===== src/rtl/pipe_credit_buffer_pkg.sv =====
// Shared defaults for the credit-controlled result buffer slice.
package pipe_credit_buffer_pkg;

    localparam int unsigned DEF_WIDTH   = 32;
    localparam int unsigned DEF_DEPTH   = 8;
    localparam int unsigned DEF_LATENCY = 4;

endpackage


===== src/rtl/pipe_credit_buffer_if.sv =====
// Issue, pipeline-result and consumer handshakes of the credit buffer.
interface pipe_credit_buffer_if #(
    parameter int unsigned WIDTH = 32
);
    logic             issue_valid;
    logic             issue_ready;
    logic             pipe_valid;
    logic [WIDTH-1:0] pipe_data;
    logic             out_valid;
    logic             out_ready;
    logic [WIDTH-1:0] out_data;

    modport master (
        output issue_valid, pipe_valid, pipe_data, out_ready,
        input  issue_ready, out_valid, out_data
    );

    modport slave (
        input  issue_valid, pipe_valid, pipe_data, out_ready,
        output issue_ready, out_valid, out_data
    );
endinterface


===== src/rtl/pipe_credit_buffer_sync_fifo.sv =====
// Result storage: circular buffer with wrapping pointers and occupancy count.
module sync_fifo
    import pipe_credit_buffer_pkg::*;
#(
    parameter int unsigned WIDTH = DEF_WIDTH,
    parameter int unsigned DEPTH = DEF_DEPTH
) (
    input  logic                         clk,
    input  logic                         rst,
    input  logic                         push,
    input  logic [WIDTH-1:0]             push_data,
    input  logic                         pop,
    output logic [WIDTH-1:0]             pop_data,
    output logic                         full,
    output logic                         empty,
    output logic [$clog2(DEPTH+1)-1:0]   count
);
    localparam int unsigned CNT_W = $clog2(DEPTH + 1);
    localparam int unsigned PTR_W = $clog2(DEPTH);
    localparam logic [PTR_W-1:0] PTR_LAST = PTR_W'(DEPTH - 1);

    logic [WIDTH-1:0] mem [DEPTH];
    logic [PTR_W-1:0] wr_ptr;
    logic [PTR_W-1:0] rd_ptr;
    logic [PTR_W-1:0] wr_ptr_nxt;
    logic [PTR_W-1:0] rd_ptr_nxt;
    logic             wr_en;
    logic             rd_en;

    always_comb begin
        full       = (count == CNT_W'(DEPTH));
        empty      = (count == '0);
        rd_en      = pop && !empty;
        wr_en      = push && (!full || rd_en);
        wr_ptr_nxt = (wr_ptr == PTR_LAST) ? '0 : wr_ptr + PTR_W'(1);
        rd_ptr_nxt = (rd_ptr == PTR_LAST) ? '0 : rd_ptr + PTR_W'(1);
        // Storage is not reset, so the head is masked whenever nothing is valid.
        pop_data   = empty ? '0 : mem[rd_ptr];
    end

    always_ff @(posedge clk or posedge rst) begin
        if (rst) begin
            wr_ptr <= '0;
            rd_ptr <= '0;
            count  <= '0;
        end else begin
            if (wr_en) begin
                wr_ptr <= wr_ptr_nxt;
            end
            if (rd_en) begin
                rd_ptr <= rd_ptr_nxt;
            end
            case ({wr_en, rd_en})
                2'b10:   count <= count + CNT_W'(1);
                2'b01:   count <= count - CNT_W'(1);
                default: count <= count;
            endcase
        end
    end

    always_ff @(posedge clk) begin
        if (wr_en) begin
            mem[wr_ptr] <= push_data;
        end
    end

endmodule


===== src/rtl/pipe_credit_buffer.sv =====
// Credit gate in front of a fixed-latency, non-stalling pipeline, with a
// result buffer that absorbs every result the credits allowed to launch.
module pipe_credit_buffer
    import pipe_credit_buffer_pkg::*;
#(
    parameter int unsigned WIDTH   = DEF_WIDTH,
    parameter int unsigned DEPTH   = DEF_DEPTH,
    parameter int unsigned LATENCY = DEF_LATENCY
) (
    input  logic                         clk,
    input  logic                         rst,
    pipe_credit_buffer_if.slave          bus,
    output logic [$clog2(DEPTH+1)-1:0]   credits_used,
    output logic                         err
);
    localparam int unsigned CNT_W = $clog2(DEPTH + 1);

    if (DEPTH < 2 || LATENCY < 1) begin : g_bad_params
        $error("pipe_credit_buffer: DEPTH must be >= 2 and LATENCY >= 1");
    end

    logic             issue_fire;
    logic             pop;
    logic             push;
    logic             accept;
    logic             inflight_nz;
    logic             full;
    logic             empty;
    logic [CNT_W-1:0] occupancy;
    logic [WIDTH-1:0] head_data;

    always_comb begin
        bus.issue_ready = (credits_used < CNT_W'(DEPTH)) && !rst;
        bus.out_valid   = !empty;
        bus.out_data    = head_data;
        issue_fire      = bus.issue_valid && bus.issue_ready;
        pop             = !empty && bus.out_ready;
        inflight_nz     = (credits_used > occupancy);
        // A full buffer takes a result only into the slot its same-cycle pop
        // frees; otherwise a result is legal only while one is still owed.
        accept          = full ? pop : inflight_nz;
        push            = bus.pipe_valid && accept;
    end

    sync_fifo #(
        .WIDTH (WIDTH),
        .DEPTH (DEPTH)
    ) u_fifo (
        .clk       (clk),
        .rst       (rst),
        .push      (push),
        .push_data (bus.pipe_data),
        .pop       (pop),
        .pop_data  (head_data),
        .full      (full),
        .empty     (empty),
        .count     (occupancy)
    );

    always_ff @(posedge clk or posedge rst) begin
        if (rst) begin
            credits_used <= '0;
        end else begin
            case ({issue_fire, pop})
                2'b10:   credits_used <= credits_used + CNT_W'(1);
                2'b01:   credits_used <= credits_used - CNT_W'(1);
                default: credits_used <= credits_used;
            endcase
        end
    end

    always_ff @(posedge clk or posedge rst) begin
        if (rst) begin
            err <= 1'b0;
        end else if (bus.pipe_valid && !accept) begin
            err <= 1'b1;
        end
    end

endmodule


===== src/flat_wrapper.sv =====
// flat-port wrapper written by rule: the top's interface ports become plain ports
module pipe_credit_buffer_flat import pipe_credit_buffer_pkg::*;
#(
    parameter int unsigned WIDTH   = DEF_WIDTH,
    parameter int unsigned DEPTH   = DEF_DEPTH,
    parameter int unsigned LATENCY = DEF_LATENCY
)
  (clk, rst, credits_used, err, bus_issue_valid, bus_pipe_valid, bus_pipe_data, bus_out_ready, bus_issue_ready, bus_out_valid, bus_out_data);
  pipe_credit_buffer_if #(.WIDTH(WIDTH)) bus_i ();
  input  logic clk;
  input  logic rst;
  output logic [$clog2(DEPTH+1)-1:0] credits_used;
  output logic err;
  input wire logic [$bits(bus_i.issue_valid)-1:0] bus_issue_valid;
  input wire logic [$bits(bus_i.pipe_valid)-1:0] bus_pipe_valid;
  input wire logic [$bits(bus_i.pipe_data)-1:0] bus_pipe_data;
  input wire logic [$bits(bus_i.out_ready)-1:0] bus_out_ready;
  output wire logic [$bits(bus_i.issue_ready)-1:0] bus_issue_ready;
  output wire logic [$bits(bus_i.out_valid)-1:0] bus_out_valid;
  output wire logic [$bits(bus_i.out_data)-1:0] bus_out_data;
  assign bus_i.issue_valid = bus_issue_valid;
  assign bus_i.pipe_valid = bus_pipe_valid;
  assign bus_i.pipe_data = bus_pipe_data;
  assign bus_i.out_ready = bus_out_ready;
  assign bus_issue_ready = bus_i.issue_ready;
  assign bus_out_valid = bus_i.out_valid;
  assign bus_out_data = bus_i.out_data;
  pipe_credit_buffer #(.WIDTH(WIDTH), .DEPTH(DEPTH), .LATENCY(LATENCY)) u_core (.clk(clk), .rst(rst), .bus(bus_i), .credits_used(credits_used), .err(err));
endmodule

===== config.mk =====
export PLATFORM = ihp-sg13g2
export DESIGN_NAME = pipe_credit_buffer_flat
export DESIGN_NICKNAME = d
export VERILOG_FILES = /design/src/rtl/pipe_credit_buffer_pkg.sv /design/src/rtl/pipe_credit_buffer_if.sv /design/src/rtl/pipe_credit_buffer_sync_fifo.sv /design/src/rtl/pipe_credit_buffer.sv /design/src/flat_wrapper.sv
export SDC_FILE = /design/constraint.sdc
export NUM_CORES = 1
export LEC_CHECK = 0
export ABC_CLOCK_PERIOD_IN_PS = 3500
export BUFFER_PORTS_ARGS = -buffer_cell sg13g2_buf_2
export CAP_MARGIN = 5
export CORE_UTILIZATION = 64
export DETAILED_ROUTE_END_ITERATION = 16
export GPL_TIMING_DRIVEN = 0
export PLACE_DENSITY_LB_ADDON = 0.25
export SYNTH_ARGS = -nofsm -noshare
export SYNTH_HDL_FRONTEND = slang
export SYNTH_HIERARCHICAL = 1
export SYNTH_SLANG_ARGS = --single-unit

===== constraint.sdc =====
create_clock -name clk -period 3.5 [get_ports clk]
set_input_delay 0.35 -clock clk [delete_from_list [all_inputs] [get_ports clk]]
set_output_delay 0.35 -clock clk [all_outputs]
set_load 0.01 [all_outputs]

==> metrics, run 1 <==
status=finished clean; share of cells above drive strength 1=0.126; synthesis warning total=5; vias per inst=5.96; H-tree Lvls=3; Fmax=0.357 GHz; Compound-Gate Fraction of Synth Area=0.0215; area of the multi-input gates=8460 um^2; critical path class=flip-flop to flip-flop; RSZ-0062 raised after global routing=false; global-route wire length before repair=61.0 mm; Crit. End Element=flip-flop; setup violators final=0; die area=around 50000 um^2; fin area=27500 um^2; hold_buf cts=0; vias in the first global route=just over 8000; fin util=0.788; worst path arrival time=2980 ps; peak supply drop=around 0.0047 V; Ports=76; post-CTS setup buffer count=0; XOR/XNOR Fraction of Synth Area=0.00698; syn avg cell area=27.3 um^2; clock root cell=buf_8; clk_skew=4.00 ps; number of remaining DRC errors=0; Leak=approximately 0.7 uW; Cell Area, Placed=25500 um^2; register area=13300 um^2; Die Wd=224 um; clock-pin slew on the worst setup and hold paths=30 ps; Slew Limit Headroom=0.774; mux cell area share after synthesis=0.313; Fin. Hold Viols=0; initial antenna violation count=0; Diodes inserted=0; Die Y=224 um; post-synthesis sequential area ratio=0.580; largest family of logic cells by synthesized area=multiplexers; CTS Buf Count=43; post-route minimum period=2800 ps; synthesized cell area=22900 um^2; CTS tree=built; post-route ant nets=0; routed via count=about 7400; Tcrit/Tclk final=0.799; clock sink count=271; CTS max path bufs=3; slew of the pin with the lowest slew margin=567 ps; sw power=3120 uW; Sw Share=0.228; Synth cell types=36; Reg power frac=0.500; worst path required time=3680 ps; Setup crit start kind=flip-flop; wire per inst=approximately 33 um; dpl hpwl=28.6 mm; Clock power frac=0.202; Final Routed Wirelength=40.2 mm; Syn-to-layout area delta=20.2%; Max FO, Critical Path=8; tap cell count=0; power per cell area=about 500 nW/um^2; # nets final=between 1000 and 1500; Combinational Power Share=0.298; initial core utilization=0.655; Hold Crit Class=flip-flop to flip-flop; largest net degree at the start of global routing=9; Resized Gates After CTS=0; GRT Overall Usage=0.105; grt ovf=0; post-synthesis simple-gate area fraction=0.0281; gp weighted congestion=0.495; drt pass-1 iters=4; Fillers=about 1200; max-slew violations=0; synthesized flop and latch total=271; core area=34900 um^2; max_cap viols=0; Setup TNS Final=0 ps; Skew-Pair Late Insertion Delay=300 ps; Port-buffer cells=43; Starting DRT DRC Count=336; Internal Pwr Total=between 10000 and 15000 uW; Mapped Cells=about 840; pins over their fanout limit=0; FP Rows=49
==> routing by layer <==
metal,routed length [um],track usage
Metal5,0,0
Metal4,470,0.000781
Metal3,17500,0.163
Metal2,22100,0.268
==> synth_stat cells, drive strengths merged <==
master	n	area, um^2
nand4	1	10.9
xnor2	7	102
tiehi	1	7.26
dfrbpq	271	13300
nor2b	7	63.5
o21ai	6	54.4
nor3	10	134
mux2	260	4720
nand2b	8	83.5
a221oi	2	29.0
a21oi	2	18.1
a22oi	36	391
or4	2	29.0
and2	3	29.0
nand2	7	58.1
and3	1	12.7
nand3b	2	25.4
buf	88	936
nor4	5	98.0
nor2	7	54.4
or3	2	25.4
nand3	2	18.1
mux4	64	2440
inv	40	218
xor2	4	58.1
==> final timing paths <==
path | from | to | slack (ps) | cells after the start
setup reg to reg | u_core/u_fifo/count[0]$_DFFE_PP0P_ | u_core/u_fifo/mem[0][5]$_DFFE_PP_ | 700 | 13
hold reg to reg | u_core/u_fifo/rd_ptr[2]$_DFFE_PP0P_ | u_core/u_fifo/rd_ptr[2]$_DFFE_PP0P_ | 290 | 1
hold / removal | u_core/u_fifo/rd_ptr[2]$_DFFE_PP0P_ | u_core/u_fifo/rd_ptr[2]$_DFFE_PP0P_ | 290 | 1
max in group asynchronous | rst | u_core/u_fifo/rd_ptr[0]$_DFFE_PP0P_ | 2860 | 3
setup / recovery | u_core/u_fifo/count[0]$_DFFE_PP0P_ | u_core/u_fifo/mem[0][5]$_DFFE_PP_ | 700 | 13
min in group asynchronous | rst | u_core/u_fifo/count[3]$_DFFE_PP0P_ | 320 | 2
==> registers in the layout (all words and copies together) (netlist names) <==
register,cells
u_core/u_fifo/mem,256
u_core/err,1
u_core/u_fifo/wr_ptr,3
u_core/u_fifo/count,4
u_core/credits_used,4
u_core/u_fifo/rd_ptr,3
==> worst max-delay path, cell delays in order, from the launching register on <==
cell and delay, ps:
dfrbpq_1 200, buf_2 100, buf_1 190, nor4_2 130, inv_1 80, nand2_2 120, a221oi_1 180, buf_4 140
buf_1 170, nand2b_2 150, nor4_2 470, buf_8 210, buf_1 300, mux2_1 240
==> kinds of logic (layout without fill, tap and decap cells) <==
kind of cell,count (synthesis),in the layout
mux,324,324
other cells,1,256
flops,271,271
compound gates,46,46
buf+inv,128,270
simple gates,57,57
xor+xnor,11,11
==> power groups by stage <==
stage                     clock network [uW]  logic, uW  registers [uW]
after global placement                     0       3860            6810
after global routing                    2880       4370            6950
after detailed placement                   0       4040            6860
after floorplan                            0       3020            6650
after CTS                               2770       4090            6840
final                                   2760       4070            6840
==> through the flow <==
stage                     total power, uW  setup WS, ps  hold slack (ps)  instances
after floorplan                      9680          1740              269       1093
after detailed placement            10900           806              283       1185
final                               13700           703              291       1235
after CTS                           13700           729              286       1235
after global routing                14200           530              294       1235
after global placement              10700          1440              279       1136
==> cells in the final DEF (no fill, tap or decap), drive strengths merged, types with 3 or more instances in the layout <==
| cell type | instances |
|---|---|
| dfrbpq | 271 |
| nor2 | 7 |
| and2 | 3 |
| nor2b | 7 |
| nor4 | 5 |
| mux4 | 64 |
| nand2b | 8 |
| buf | 229 |
| nor3 | 10 |
| o21ai | 6 |
| mux2 | 260 |
| xor2 | 4 |
| a22oi | 36 |
| tiehi | 256 |
| nand2 | 7 |
| inv | 41 |
| xnor2 | 7 |
==> final cells by class <==
cell class,instances,share of cell area
Timing Repair Buffer,92,0.0271
Clock inverter,1,0.000198
Sequential cell,271,0.482
Buffer,88,0.0340
Clock buffer,49,0.0736
Tie cell,256,0.0675
Multi-Input combinational cell,438,0.307
Inverter,40,0.00791
Note: power is estimated with default switching activity, not from simulation.
==> inputs of run 2 (changes only) <==
Settings changed: ABC_CLOCK_PERIOD_IN_PS 3500 to 2900, CORE_UTILIZATION 64 to 60.
Clock period 3.5 ns to 2.9 ns, I/O delays scaled along.
==> metrics, run 2 (same netlist as run 1, synthesis figures left out) <==
dpl hpwl=roughly 29 mm; critical path class=flip-flop to flip-flop; Ports=76; global-route wire length before repair=between 60 and 70 mm; status=finished clean; core area=37600 um^2; Leak=0.850 uW; drt pass-1 iters=4; share of cells above drive strength 1=0.126; CTS tree=built; Die Wd=~230 um; Die Y=230 um; Biggest register=u_core/u_fifo/mem; routed via count=between 7000 and 8000; reg2reg path depth=13; post-route ant nets=0; Starting DRT DRC Count=314; slowest cell delay on critical path=410 ps; Worst Setup SP=u_core/u_fifo/count[0]$_DFFE_PP0P_; RSZ-0062 raised after global routing=false; Reg power frac=0.501; Skew-Pair Late Insertion Delay=300 ps; Setup crit start kind=flip-flop; crit path to=u_core/u_fifo/mem[0][21]$_DFFE_PP_; Combinational Power Share=0.296; Max FO, Critical Path=8; worst path bufs/invs=7; gp weighted congestion=0.471; slew of the pin with the lowest slew margin=543 ps; pins over their fanout limit=0; grt ovf=0; worst flop-to-flop path endpoint=u_core/u_fifo/mem[0][21]$_DFFE_PP_; worst path cell trace=buf_2 > buf_1 > nor4_2 > inv_1 > nand2_2 > a221oi_1 > buf_4 > buf_1 > nand2b_2 > nor4_2 > buf_8 > buf_1 > mux2_1; Port-buffer cells=43; vias per inst=around 5.8; # nets final=roughly 1300; Slowest-stage cell, CP=nor4_2; FP Rows=51; Fillers=1447; max-slew violations=0; number of remaining DRC errors=0; post-CTS setup buffer count=0; commonest cells after routing, fill and taps aside=dfrbpq_1 (271), mux2_1 (258), tiehi (256); Fmax=0.376 GHz; die area=53100 um^2; most used cell, CP=buf_1; Largest delay share family, worst path=buffers and inverters; initial antenna violation count=0; initial core utilization=0.609; clock-pin slew on the worst setup and hold paths=20 ps; H-tree Lvls=3; Crit. End Element=flip-flop; Clock power frac=0.203; fin cells=1236; Slew Limit Headroom=0.783; worst path arrival time=2840 ps; Final Routed Wirelength=39.3 mm; Setup TNS Final=0 ps; Syn-to-layout area delta=20.3%; Internal Pwr Total=12700 uW; CTS max path bufs=3; power per cell area=between 500 and 600 nW/um^2; setup violators final=0; sw power=~3700 uW; peak supply drop=0.0121 V; FF-to-FF setup slack=240 ps; Fin. Hold Viols=0; number of cells on the critical path=13; largest registers=u_core/u_fifo/mem x256, u_core/credits_used x4, u_core/u_fifo/count x4; tap cell count=0; Diodes inserted=0; max_cap viols=0; max reg flops=around 260; hold_buf cts=0; Tcrit/Tclk final=0.917; clock root cell=buf_8; wire per inst=31.8 um; Placed Cells=1185; RR Startpoint=u_core/u_fifo/count[0]$_DFFE_PP0P_; GRT Overall Usage=0.0994; worst path required time=3080 ps; Hold Crit Class=primary input to flip-flop; vias in the first global route=8196; commonest non-fill, non-tap cell in the layout=dfrbpq_1; clock sink count=271; Sw Share=0.226; Resized Gates After CTS=0; CTS Buf Count=43; clk_skew=4.65 ps; largest net degree at the start of global routing=9; hold_ws=between 200 and 300 ps; post-route minimum period=2660 ps
run 2: changes by cell type in the layout (fill, tap and decap cells not counted), sizes merged:
cell / delta
buf: +1
run 2: how the worst min path moves through the flow:
stage / startpoint / end / slack [ps] / cells after the start
2_1_floorplan: u_core/u_fifo/rd_ptr[2]$_DFFE_PP0P_ / u_core/u_fifo/rd_ptr[2]$_DFFE_PP0P_ / 270 / 1
3_3_place_gp: u_core/u_fifo/rd_ptr[2]$_DFFE_PP0P_ / u_core/u_fifo/rd_ptr[2]$_DFFE_PP0P_ / 280 / 1
3_5_place_dp: u_core/u_fifo/rd_ptr[2]$_DFFE_PP0P_ / u_core/u_fifo/rd_ptr[2]$_DFFE_PP0P_ / 280 / 1
4_1_cts: bus_issue_valid / u_core/credits_used[0]$_DFFE_PP0P_ / 230 / 3
5_1_grt: bus_issue_valid / u_core/credits_used[0]$_DFFE_PP0P_ / 240 / 3
6_report: bus_issue_valid / u_core/credits_used[0]$_DFFE_PP0P_ / 250 / 3
run 2: worst register-to-register path, delay by kind of cell (launching register included):
family / cells / stage delay, ps
AO/OA/AOI/OAI: 1 / 190
buffers and inverters: 7 / 1140
flip-flops: 1 / 200
multiplexers: 1 / 230
AND/OR/NAND/NOR: 4 / 790
run 2: through the flow:
step	utilization	area [um^2]	setup WS, ps	power (uW)
6_report	0.733	27500	241	16500
5_1_grt	0.733	27500	43.8	17100
4_1_cts	0.733	27500	204	16500
3_5_place_dp	0.678	25500	226	13200
3_3_place_gp	0.669	25100	858	12900
2_1_floorplan	-	24700	1140	11700
run 2: metal layers:
| metal | vias up | GRT usage | part of all wire | wire, um |
|---|---|---|---|---|
| Metal4 | 2 | 0.000330 | 0.012 | 469 |
| Metal1 | 3868 | - | - | - |
| Metal2 | 3277 | 0.245 | 0.54 | 21300 |
| Metal5 | - | 0 | 0.00028 | 11 |
| Metal3 | 71 | 0.160 | 0.45 | 17500 |
run 2: layout make-up:
| class | count | area, um^2 | share of cell area |
|---|---|---|---|
| buffer | 88 | 936 | 0.0340 |
| clock buffer | 49 | 2030 | 0.0736 |
| clock inverter | 1 | 5.44 | 0.000198 |
| inverter | 40 | 218 | 0.00790 |
| multi-input combinational | 438 | 8460 | 0.307 |
| sequential | 271 | 13300 | 0.482 |
| tie | 256 | 1860 | 0.0675 |
| timing repair buffer | 93 | 769 | 0.0279 |
run 2: power by group through the flow:
stage               logic, uW  registers (uW)  clock network (uW)
detailed placement       4870            8300                   0
floorplan                3650            8030                   0
CTS                      4920            8260                3350
global placement         4650            8220                   0
finish                   4880            8250                3340
global route             5290            8390                3470
==> inputs of run 3 (changes only) <==
Settings changed: ABC_AREA from default to 1.
==> metrics, run 3 <==
status=finished clean; Skew-Pair Late Insertion Delay=310 ps; top-area cell type share of the netlist area=0.560; dpl hpwl=46.7 mm; largest net degree at the start of global routing=9; power per cell area=574 nW/um^2; die area=54700 um^2; Worst Setup SP=u_core/u_fifo/count[0]$_DFFE_PP0P_; synthesized cell area=23700 um^2; GRT Overall Usage=0.145; post-synthesis sequential area ratio=0.560; Slew Limit Headroom=0.857; post-route ant nets=0; clk_skew=roughly 8.6 ps; vias in the first global route=about 12000; synth cell count leaders=dfrbpq_1 (271), o21ai_1 (199), a21oi_1 (195); global-route wire length before repair=89.4 mm; most frequent cell after synthesis=dfrbpq_1; Mapped Cells=1396; Final Routed Wirelength=60.4 mm; Setup crit start kind=flip-flop; commonest cells after routing, fill and taps aside=dfrbpq_1 (271), tiehi (256), o21ai_1 (199); clock-pin slew on the worst setup and hold paths=roughly 20 ps; share of cells above drive strength 1=0.139; synth top area cells=dfrbpq_1 (56%), o21ai_1 (7.6%), a21oi_1 (7.5%), buf_8 (5.7%), nand2_1 (4.5%); Biggest register=u_core/u_fifo/mem; setup violators final=0; Fmax=0.379 GHz; # nets final=1912; Diodes inserted=0; max reg flops=256; peak supply drop=0.00972 V; commonest non-fill, non-tap cell in the layout=dfrbpq_1; clock root cell=buf_8; Ports=76; grt ovf=0; critical path class=flip-flop to flip-flop; Starting DRT DRC Count=just over 1000; CTS Buf Count=43; Port-buffer cells=75; core area=39000 um^2; Placement Setup Slack=-458 ps; initial antenna violation count=0; FF-to-FF setup slack=260 ps; number of remaining DRC errors=0; drt pass-1 iters=5; syn avg cell area=17.0 um^2; tap cell count=0; most used cell, CP=buf_8; Placed Cells=1828; Hold Crit Class=primary input to flip-flop; wire per inst=32.1 um; synthesized flop and latch total=271; worst path required time=3080 ps; CTS max path bufs=3; Syn-to-layout area delta=22.7%; fin cells=roughly 1900; hold_ws=between 150 and 200 ps; RSZ-0062 raised after global routing=false; gp weighted congestion=0.489; worst path arrival time=2810 ps; H-tree Lvls=3; post-route minimum period=around 2600 ps; clock sink count=271; slowest cell delay on critical path=210 ps; Synth cell types=28; pins over their fanout limit=0; Tcrit/Tclk final=0.910; top_reg_cell synth=dfrbpq_1; largest registers=u_core/u_fifo/mem x256, u_core/credits_used x4, u_core/u_fifo/count x4; CTS tree=built; Die Wd=234 um; Largest delay share family, worst path=buffers and inverters; hold_buf cts=0; Slowest-stage cell, CP=buf_1; area leader, netlist=dfrbpq_1; routed via count=11700; slew of the pin with the lowest slew margin=approximately 360 ps; Fin. Hold Viols=0; initial core utilization=0.608; Crit. End Element=flip-flop; RR Startpoint=u_core/u_fifo/count[0]$_DFFE_PP0P_; max_cap viols=0; vias per inst=about 6.2; worst setup slack after layout=262 ps; Max FO, Critical Path=8; synthesis warning total=5; Leak=0.832 uW; max-slew violations=0; worst path bufs/invs=11; Die Y=234 um; worst path cell trace=buf_8 > nor2_1 > nand2_1 > buf_4 > buf_2 > buf_1 > buf_4 > inv_1 > nor2b_2 > a22oi_1 > nor2b_1 > nand2_2 > inv_2 > nand2_2 > nor3_2 > buf_8 > buf_2 > buf_8 > buf_1 > a21oi_1; hold path startpoint=bus_pipe_data[6]; FP Rows=52
==> run 3: cell types whose count changed after synthesis, sizes merged, moves of 31 or more <==
| cell | before | now |
|---|---|---|
| mux4 | 64 | 0 |
| nand3 | 2 | 67 |
| nand2 | 7 | 159 |
| a21oi | 2 | 197 |
| mux2 | 260 | 0 |
| inv | 40 | 123 |
| nor2 | 7 | 142 |
| o21ai | 6 | 199 |
| and3 | 1 | 32 |
==> run 3: cell families after synthesis <==
logic type             Yosys count  share of synthesized area
AND/OR/NAND/NOR                420                      0.148
buffers and inverters          231                      0.103
flip-flops                     271                      0.560
AO/OA/AOI/OAI                  462                      0.182
other                            1                   0.000306
XOR/XNOR                        11                    0.00673
==> run 3: layer usage <==
metal / wire [um] / global-route usage / vias up
Metal3: 25300 / 0.218 / 705
Metal5: 354 / 0.000636 / -
Metal4: 5990 / 0.0190 / 25
Metal1: - / - / 5629
Metal2: 28800 / 0.360 / 5385
==> run 3: worst reg2reg max path, stage delays in order, from the launching register on <==
cell and delay, ps:
dfrbpq_1 200, buf_8 100, nor2_1 30, nand2_1 50, buf_4 110, buf_2 170, buf_1 150, buf_4 170
inv_1 80, nor2b_2 80, a22oi_1 100, nor2b_1 120, nand2_2 130, inv_2 70, nand2_2 90, nor3_2 110
buf_8 110, buf_2 190, buf_8 130, buf_1 210, a21oi_1 120
==> run 3: cell type report <==
cell class / count / area [um^2]
sequential: 271 / 13300
fill: 1696 / 9870
multi-input combinational: 893 / 7990
clock buffer: 49 / 2030
tie: 256 / 1860
buffer: 108 / 1760
timing repair buffer: 179 / 1500
inverter: 123 / 671
clock inverter: 1 / 5.44
==> run 3: repair_timing <==
action,in CTS,in global routing
endpoints found under the setup margin,218,194
gates resized for setup,9,21
setup buffers,0,2
==> run 3: worst paths after layout <==
check / to / depth (start not counted)
worst max-delay path: u_core/u_fifo/mem[6][27]$_DFFE_PP_ / 20
worst min-delay path: u_core/u_fifo/mem[5][6]$_DFFE_PP_ / 3
worst max register to register: u_core/u_fifo/mem[6][27]$_DFFE_PP_ / 20
worst min register to register: u_core/u_fifo/mem[3][9]$_DFFE_PP_ / 2
max in group asynchronous: u_core/u_fifo/count[1]$_DFFE_PP0P_ / 3
min in group asynchronous: u_core/u_fifo/wr_ptr[0]$_DFFE_PP0P_ / 2
==> run 3: stage by stage <==
step	TNS (ps)	util	instance area [um^2]	power [uW]
3_5_place_dp	-54610	0.692	27000	13200
5_1_grt	0	0.747	29100	17400
2_1_floorplan	0	-	25600	11100
3_3_place_gp	0	0.673	26200	12600
4_1_cts	0	0.745	29000	16600
6_report	0	0.747	29100	16700
==> run 3: power breakdown <==
part	total, uW	switching, uW	internal, uW
registers	8090	559	7530
clock network	3370	1140	2220
logic	5240	3240	1990
total	16700	4940	11700
